File: src/rtl/dot_product_stream.sv
// dot_product_stream: streaming signed dot product, one (x,w) pair per beat, N beats per result
// Ports: clk, rst_n (async active-low); in_valid/in_ready/in_x/in_w/in_last element stream;
//        out_valid/out_ready/out_dp/out_err result stream (out_err = in_last framing mismatch)
`ifndef DATA_WIDTH
`define DATA_WIDTH 8
`endif
`ifndef ACC_WIDTH
`define ACC_WIDTH 32
`endif
module dot_product_stream #(
  parameter int N      = 4,
  parameter int DATA_W = `DATA_WIDTH,
  parameter int ACC_W  = `ACC_WIDTH
) (
  input  logic                     clk,
  input  logic                     rst_n,
  input  logic                     in_valid,
  output logic                     in_ready,
  input  logic signed [DATA_W-1:0] in_x,
  input  logic signed [DATA_W-1:0] in_w,
  input  logic                     in_last,
  output logic                     out_valid,
  input  logic                     out_ready,
  output logic signed [ACC_W-1:0]  out_dp,
  output logic                     out_err
);
  localparam int CW = N > 1 ? $clog2(N) : 1;
  typedef enum logic {ACCUM, DONE} state_t;
  state_t state, state_nx;
  logic signed [ACC_W-1:0] acc, sum;
  logic signed [2*DATA_W-1:0] prod;
  logic [CW-1:0] cnt;
  logic err, err_nx, fire, last_beat;
  assign prod      = in_x * in_w;
  assign sum       = acc + ACC_W'(prod);
  assign last_beat = cnt == CW'(N - 1);
  assign fire      = in_valid & in_ready;
  assign err_nx    = err | (in_last != last_beat);
  always_comb begin
    in_ready  = state == ACCUM;
    out_valid = state == DONE;
    state_nx  = state;
    if (fire && last_beat) state_nx = DONE;
    else if (out_valid && out_ready) state_nx = ACCUM;
  end
  always_ff @(posedge clk or negedge rst_n)
    if (!rst_n) state <= ACCUM;
    else state <= state_nx;
  // the Nth beat closes the vector regardless of in_last; in_last only feeds the error flag
  always_ff @(posedge clk or negedge rst_n)
    if (!rst_n) begin
      acc     <= '0;
      cnt     <= '0;
      err     <= 1'b0;
      out_dp  <= '0;
      out_err <= 1'b0;
    end else if (fire) begin
      if (last_beat) begin
        out_dp  <= sum;
        out_err <= err_nx;
        acc     <= '0;
        cnt     <= '0;
        err     <= 1'b0;
      end else begin
        acc <= sum;
        cnt <= cnt + CW'(1);
        err <= err_nx;
      end
    end
endmodule

File: config.mk
export PLATFORM = asap7
export DESIGN_NAME = dot_product_stream
export DESIGN_NICKNAME = d
export VERILOG_FILES = /design/src/rtl/dot_product_stream.sv
export SDC_FILE = /design/constraint.sdc
export NUM_CORES = 1
export LEC_CHECK = 0
export ABC_AREA = 1
export BUFFER_PORTS_ARGS = -buffer_cell BUFx2_ASAP7_75t_R
export CAP_MARGIN = 10
export CORE_MARGIN = 2.5
export CORE_UTILIZATION = 55
export CORNER = TC
export CTS_BUF_LIST = BUFx16f_ASAP7_75t_R
export DETAILED_ROUTE_END_ITERATION = 10
export PLACE_DENSITY_LB_ADDON = 0.05
export SLEW_MARGIN = 40
export SYNTH_ARGS = -nofsm -noshare
export SYNTH_HDL_FRONTEND = slang
export SYNTH_SLANG_ARGS = --single-unit
File: constraint.sdc
# times in ps, capacitances in fF
create_clock -name clk -period 2320 [get_ports clk]
set_clock_uncertainty 5 [all_clocks]
set_input_delay 116 -clock clk [delete_from_list [all_inputs] [get_ports clk]]
set_output_delay 116 -clock clk [all_outputs]
set_load 1 [all_outputs]
==> qor.yml, run 1 <==
sta:
  finalHoldViolCount: 0
  period_share_pct: 39.6
  fmax_mhz: 1090
  setup_tns_ps: 0
  min_period_ps: 918
  slew_viol_final: 0
  rsz0062_at_grt: "no"
  report.final.setup_viol: 0
  max-slew-margin-rel_pct: 43.3
  worst_pin_slew_ps: 182
setup_path:
  endpoint_kind: "flop"
  cp_data_arrival_time_ps: 935
  crit_path_start_kind: "input pin"
  rr_worst_depth: 20
  worstPathRequired_ps: 2337
  path_class: "input pin to flop"
  path_max_fanout: 13
detailed_routing:
  detail_route.wl_per_cell_um: 2.00
  drtIter0Drc: 164
  vias: 11300
  viasPerCell: 6.84
  remaining_drc_errors: 0
  wl_um: 3300
  drt-pass1-iter-count: 4
  ant_nets: 0
cts:
  hold_buffers: 0
  h-tree-depth: 3
  cts_resized: 0
  cts_made_buffers: 9
  cts_tree: "done"
  postCtsSetupBuffers: 0
  cts.sinks: 69
  clk_path_buf_depth: 2
  insertion_delay_ps: 51
  root_buffer: "BUFx16f"
  path_clk_slew_ps: 12
grt:
  grt_max_degree: 70
  grt_pass1_wl_um: 5320
  overflow: 0
  grt_pass1_vias: 10600
  gr-usage-all-layers_pct: 8.33
place:
  portBuffers: 55
  dpl.hpwl_um: 2780
  place_congestion: 0.592
finish:
  final_common_cell: "INVx1"
  final_cell_mix: "INVx1, NAND2x1, NOR2x1"
  antenna_cells: 0
  layout-drive-gt1-share_pct: 21.3
  nFillCells: 1706
  area_growth_pct: 8.74
  fin_nets: 1620
floorplanning:
  die_w_um: 22.2
  start_util_pct: 56.7
  io_pins: 56
  core.rowCount: 62
  fp.dieH_um: 22.2
  coreArea_sq_um: 286
  dieArea_sq_um: 491
logic_synthesis:
  yosysSeqAreaShare_pct: 16.2
  ys.warnings.count: 1
  ys_ff_latch: 69
  synthArstFlopShare_pct: 100
  netlist_area_sq_um: 162
  synth_cell_type_count: 35
  ys.flop_type: "DFFASRHQNx1"
  avgSynthCellArea_sq_um: 0.115
  syn-instance-count: 1404
flow_run:
  maxCapViolCount: 0
run_status:
  status: "finished, final reports clean"
worst_hold_path:
  hold_path_class: "flop to flop"
  min_path_cells: 1
## cell usage after synthesis (6+ instances only)
library cell	n	area (sq um)
INVx1	249	10.9
NAND2x1	178	15.6
NOR2x1	142	12.4
AOI21x1	133	15.5
OAI21x1	121	14.1
XOR2x2	94	15.1
FAx1	76	15.5
DFFASRHQNx1	69	26.2
AO21x1	63	5.51
AND2x2	59	5.16
BUFx2	44	3.21
AND3x1	26	2.27
NAND3x1	24	3.85
NOR3x1	22	3.53
OA21x2	17	1.74
OAI22x1	13	1.90
NAND2x2	12	1.75
AO22x1	11	1.44
XNOR2x2	9	1.44
BUFx6f	6	0.875
INVx2	6	0.350
## stage by stage
| stage | instance area, sq um | std cells | hold WS, ps | utilization (%) | worst slack, ps |
|---|---|---|---|---|---|
| 2_1_floorplan | 165 | 1472 | 50.9 | - | 1407 |
| 3_3_place_gp | 168 | 1602 | 52.5 | 59.0 | 1226 |
| 3_5_place_dp | 171 | 1633 | 52.4 | 59.8 | 1365 |
| 4_1_cts | 175 | 1649 | 52.3 | 61.3 | 1412 |
| 5_1_grt | 176 | 1652 | 54.7 | 61.6 | 1378 |
| 6_report | 176 | 1652 | 52.1 | 61.6 | 1402 |
## flip-flops by register name, summed over array words and instances, names as in the netlist
name and flops:
acc 32, out_dp 32, err 1, cnt 2, out_err 1, out_valid 1
## path summary, 6_finish.rpt
path	start	to	slack [ps]
worst max-delay path	in_w[2]	out_dp[29]$_DFFE_PN0P_	1402
worst min-delay path	acc[4]$_DFFE_PN0P_	acc[4]$_DFFE_PN0P_	52
worst max register to register	acc[4]$_DFFE_PN0P_	out_dp[27]$_DFFE_PN0P_	1476
worst min register to register	acc[4]$_DFFE_PN0P_	acc[4]$_DFFE_PN0P_	52
max in group asynchronous	rst_n	acc[17]$_DFFE_PN0P_	2127
min in group asynchronous	rst_n	out_dp[24]$_DFFE_PN0P_	84
## metal layers
| layer | vias up | GRT usage (%) | wire length, um |
|---|---|---|---|
| M1 | 4389 | - | - |
| M2 | 6469 | 17.7 | 1200 |
| M3 | 408 | 19.5 | 1840 |
| M4 | 41 | 1.51 | 220 |
| M5 | 0 | 1.01 | 39 |
| M6 | 0 | 0 | 0 |
| M7 | - | 0 | 0 |
## worst max-delay path: stages
cell	delay, ps
BUFx2	32
AND2x2	34
INVx1	18
NOR2x1	15
AO21x1	66
INVx2	93
FAx1	125
BUFx2	44
BUFx2	23
INVx1	32
AOI21x1	27
OAI21x1	27
NAND2x1	22
INVx1	25
NAND2x1	25
AOI21x1	19
NOR2x1	27
NAND2x1	33
NOR2x1	22
NAND2x1	17
AND2x2	24
INVx1	10
OAI21x1	14
NAND2x1	16
AOI21x1	14
## logic make-up after synthesis
kind of cell	count (synthesis)	synth area share [%]
AND/OR/NAND/NOR	479	28.7
adder cells (fa/ha/maj)	78	9.75
other	1	0.0270
XOR/XNOR	105	10.4
AO/OA/AOI/OAI	362	25.2
buffers and inverters	310	9.75
flip-flops	69	16.2
## area by class of cell
| cell class | count | area [sq um] | area share [%] |
|---|---|---|---|
| clock buffer | 9 | 2.89 | 1.64 |
| clock inverter | 7 | 1.41 | 0.804 |
| inverter | 255 | 11.3 | 6.40 |
| multi-input combinational | 1024 | 120 | 68.1 |
| sequential | 69 | 26.2 | 14.9 |
| tap | 124 | 3.62 | 2.05 |
| tie | 69 | 3.02 | 1.71 |
| timing repair buffer | 95 | 7.77 | 4.42 |
Power of run 1 is not shown: default switching activity piles up to over one toggle a cycle in this logic, so the estimate is an artifact.
==> inputs of run 2 (changes only) <==
- clock period: 2320 -> 845 ps (I/O delays scaled with it)
==> qor.yml, run 2 (same netlist as run 1, synthesis figures left out) <==
setup_path:
  crit_path_start: "acc[4]$_DFFE_PN0P_"
  path_buf_inv: 6
  endpoint_kind: "flop"
  rr_startpoint: "acc[4]$_DFFE_PN0P_"
  crit_chain: "INVx1 -> FAx1 -> FAx1 -> BUFx3 -> INVx1 -> AOI21x1 -> FAx1 -> INVx1 -> FAx1 -> INVx1 -> NAND3x1 -> OAI21x1 -> NAND2x1 -> OAI21x1 -> AOI21x1 -> INVx1 -> NAND2x1 -> NAND2x1 -> XOR2x2 -> OAI22x1"
  cpMostUsedCell: "INVx1"
  worstPathRequired_ps: 860
  cp_slowest_cell: "FAx1"
  cpLargestDelayFamily: "adder cells"
  crit_path_start_kind: "flop"
  rr_worst_depth: 20
  cp_data_arrival_time_ps: 781
  path_max_fanout: 4
  crit_cells: 20
  cp_slowest_stage_delay_ps: 87
  path_class: "flop to flop"
detailed_routing:
  drtIter0Drc: 231
  viasPerCell: 6.88
  remaining_drc_errors: 0
  detail_route.wl_per_cell_um: 2.02
  ant_nets: 0
  drt-pass1-iter-count: 3
  vias: 11400
  wl_um: 3330
cts:
  cts_tree: "done"
  clk_path_buf_depth: 2
  cts_made_buffers: 9
  cts_resized: 0
  insertion_delay_ps: 49
  root_buffer: "BUFx16f"
  cts.sinks: 69
  h-tree-depth: 3
  path_clk_slew_ps: 11
sta:
  report.final.setup_viol: 0
  setup_tns_ps: 0
  slew_viol_final: 0
  worst_pin_slew_ps: 179
  max-slew-margin-rel_pct: 44.0
  fmax_mhz: 1310
  min_period_ps: 766
  period_share_pct: 90.7
  setup_ws_ps: 79.0
  rsz0062_at_grt: "no"
  finalHoldViolCount: 0
worst_hold_path:
  hold_path_class: "input pin to async pin"
finish:
  final_common_cell: "INVx1"
  fin_nets: 1621
  regArea_sq_um: 26.2
  antenna_cells: 0
  multi_input_area_sq_um: 120
  finalNonFillerCells: 1653
  final_cell_mix: "INVx1, NAND2x1, NOR2x1"
  reg_top3: "acc (32), out_dp (32), cnt (2)"
  area_growth_pct: 8.27
  layout-drive-gt1-share_pct: 21.3
  finish.utilization_pct: 61.4
  nFillCells: 1701
flow_run:
  maxCapViolCount: 0
grt:
  overflow: 0
  grt_pass1_wl_um: 5390
  grt_pass1_vias: 10600
  grt_max_degree: 58
  gr-usage-all-layers_pct: 8.40
place:
  dpl.hpwl_um: 2810
  preCtsSetupSlack_ps: 1.92
  portBuffers: 55
  place_congestion: 0.587
  dp.cells: 1629
run_status:
  status: "finished, final reports clean"
floorplanning:
  dieArea_sq_um: 491
  coreArea_sq_um: 286
  io_pins: 56
  die_w_um: 22.2
  start_util_pct: 56.7
  core.rowCount: 62
  fp.dieH_um: 22.2
## run 2: layer usage
| layer | GRT usage [%] | wire length [um] | share of wire [%] | vias up |
|---|---|---|---|---|
| M7 | 0 | 0 | 0 | - |
| M6 | 0 | 0 | 0 | 0 |
| M5 | 0.960 | 54 | 1.6 | 0 |
| M4 | 1.84 | 249 | 7.5 | 43 |
| M3 | 19.1 | 1830 | 55 | 442 |
| M2 | 18.3 | 1200 | 36 | 6486 |
| M1 | - | - | - | 4394 |
## run 2: final timing paths
check                                    endpoint  slack, ps
min reg2reg                       err$_DFFE_PN0P_         53
max reg2reg                   acc[19]$_DFFE_PN0P_         79
max                           acc[19]$_DFFE_PN0P_         79
min in group clk            out_valid$_DFFE_PN0P_         14
max in group asynchronous     acc[12]$_DFFE_PN0P_        708
min                        out_dp[23]$_DFFE_PN0P_          8
## run 2: final cells by class
cell class | instances | area share, %
sequential | 69 | 14.9
tie | 69 | 1.72
clock buffer | 9 | 1.65
multi-input combinational | 1024 | 68.4
inverter | 255 | 6.42
clock inverter | 7 | 0.300
tap | 124 | 2.06
timing repair buffer | 96 | 4.52
## run 2: through the flow
step	hold WS, ps	cell area [sq um]
finish	8.20	175
global route	9.11	175
CTS	7.18	174
detailed placement	44.2	171
global placement	44.3	170
floorplan	16.1	165
## run 2: what timing repair did
item,in CTS,in global routing
endpoints found under the setup margin,0,29
setup buffers,0,2
hold endpoints to repair,13,0
hold buffers,2,0
## run 2: worst reg2reg max path, stage delays in order (launching register included)
cell         delay (ps)
DFFASRHQNx1          63
INVx1                21
FAx1                 69
FAx1                 65
BUFx3                28
INVx1                22
AOI21x1              23
FAx1                 87
INVx1                57
FAx1                 77
INVx1                23
NAND3x1              14
OAI21x1              25
NAND2x1              16
OAI21x1              19
AOI21x1              21
INVx1                19
NAND2x1              16
NAND2x1              18
XOR2x2               34
OAI22x1              14
Power of run 2 is left out for the same reason.
==> inputs of run 3 (changes only) <==
==> constraint.sdc (replaced) <==
# times in ps, capacitances in fF
create_clock -name clk -period 845 [get_ports clk]
set_clock_uncertainty 5 [all_clocks]
set_input_delay 126.75 -clock clk [delete_from_list [all_inputs] [get_ports clk]]
set_output_delay 126.75 -clock clk [all_outputs]
set_load 1 [all_outputs]
==> qor.yml, run 3 (same netlist as run 1, synthesis figures left out) <==
sta:
  fmax_mhz: 1260
  finalHoldViolCount: 0
  slew_viol_final: 0
  worst_pin_slew_ps: 184
  report.final.setup_viol: 0
  rsz0062_at_grt: "no"
  min_period_ps: 794
  max-slew-margin-rel_pct: 42.3
  period_share_pct: 94.0
  setup_tns_ps: 0
  fin_hold_ws_ps: 52.5
finish:
  reg_top3: "acc (32), out_dp (32), cnt (2)"
  nFillCells: 1675
  antenna_cells: 0
  layout-drive-gt1-share_pct: 21.0
  finish.utilization_pct: 61.4
  area_growth_pct: 8.27
  final_cell_mix: "INVx1, NAND2x1, NOR2x1"
  finalNonFillerCells: 1649
  final_common_cell: "INVx1"
  fin_nets: 1617
cts:
  cts.sinks: 69
  cts_tree: "done"
  clk_path_buf_depth: 2
  cts_made_buffers: 9
  insertion_delay_ps: 49
  path_clk_slew_ps: 11
  cts_resized: 0
  h-tree-depth: 3
  postCtsSetupBuffers: 0
  hold_buffers: 0
  root_buffer: "BUFx16f"
grt:
  grt_max_degree: 70
  grt_pass1_vias: 10700
  grt_pass1_wl_um: 5350
  overflow: 0
  gr-usage-all-layers_pct: 8.30
run_status:
  status: "finished, final reports clean"
setup_path:
  cp_slowest_stage_delay_ps: 83
  endpoint_kind: "flop"
  path_max_fanout: 10
  cp_data_arrival_time_ps: 807
  crit_chain: "BUFx2 -> BUFx3 -> NAND2x1 -> NOR2x1 -> AO21x1 -> FAx1 -> INVx1 -> XOR2x2 -> FAx1 -> INVx1 -> FAx1 -> INVx1 -> NAND3x1 -> OAI21x1 -> NAND2x1 -> OAI21x1 -> AOI21x1 -> INVx1 -> NAND2x1 -> NAND2x1 -> XOR2x2 -> OAI22x1"
  path_class: "input pin to flop"
  crit_path_start_kind: "input pin"
  worstPathRequired_ps: 858
  cp_slowest_cell: "FAx1"
floorplanning:
  start_util_pct: 56.7
  fp.dieH_um: 22.2
  die_w_um: 22.2
  coreArea_sq_um: 286
  dieArea_sq_um: 491
  io_pins: 56
  core.rowCount: 62
detailed_routing:
  vias: 11300
  wl_um: 3290
  detail_route.wl_per_cell_um: 1.99
  viasPerCell: 6.87
  drtIter0Drc: 181
  drt-pass1-iter-count: 4
  remaining_drc_errors: 0
  ant_nets: 0
place:
  portBuffers: 55
  dp.cells: 1631
  dpl.hpwl_um: 2770
  place_congestion: 0.574
worst_hold_path:
  hold_path_class: "flop to flop"
flow_run:
  maxCapViolCount: 0
-- run 3: final timing paths --
kind,startpoint,end,slack (ps),cells after the start
hold / removal,err$_DFFE_PN0P_,err$_DFFE_PN0P_,53,1
setup / recovery,in_w[3],acc[19]$_DFFE_PN0P_,51,22
hold reg to reg,err$_DFFE_PN0P_,err$_DFFE_PN0P_,53,1
setup reg to reg,acc[4]$_DFFE_PN0P_,acc[19]$_DFFE_PN0P_,105,19
min in group asynchronous,rst_n,out_dp[25]$_DFFE_PN0P_,92,2
max in group asynchronous,rst_n,out_dp[10]$_DFFE_PN0P_,643,4
-- run 3: critical path: cells and delay by family --
kind / cells / cell delay, ps
adder cells (fa/ha/maj): 3 / 193
buffers and inverters: 6 / 157
AND/OR/NAND/NOR: 6 / 136
AO/OA/AOI/OAI: 5 / 115
XOR/XNOR: 2 / 72
-- run 3: metal layers --
metal | vias up | GRT usage (%) | wire [um]
M1 | 4384 | - | -
M2 | 6511 | 17.4 | 1160
M3 | 389 | 19.5 | 1860
M4 | 48 | 1.70 | 221
M5 | 2 | 0.927 | 45
M6 | 0 | 0 | 0
M7 | - | 0 | 0
-- run 3: final cells by class --
cell class / instances / area, sq um / share of cell area, %
clock inverters: 7 / 0.510 / 0.291
inverters: 255 / 11.3 / 6.44
multi-input cells: 1024 / 120 / 68.5
flip-flops and latches: 69 / 26.2 / 14.9
repair buffers: 92 / 7.79 / 4.44
clock buffers: 9 / 2.89 / 1.65
tie cells: 69 / 3.02 / 1.72
well taps: 124 / 3.62 / 2.06
-- run 3: stage by stage --
| step | cell area, sq um | worst slack, ps |
|---|---|---|
| after floorplan | 165 | 1.35 |
| after global placement | 171 | 7.29 |
| after detailed placement | 171 | 1.57 |
| after CTS | 175 | 50.4 |
| after global routing | 175 | 11.6 |
| final | 175 | 50.7 |
Power of run 3 is left out for the same reason.
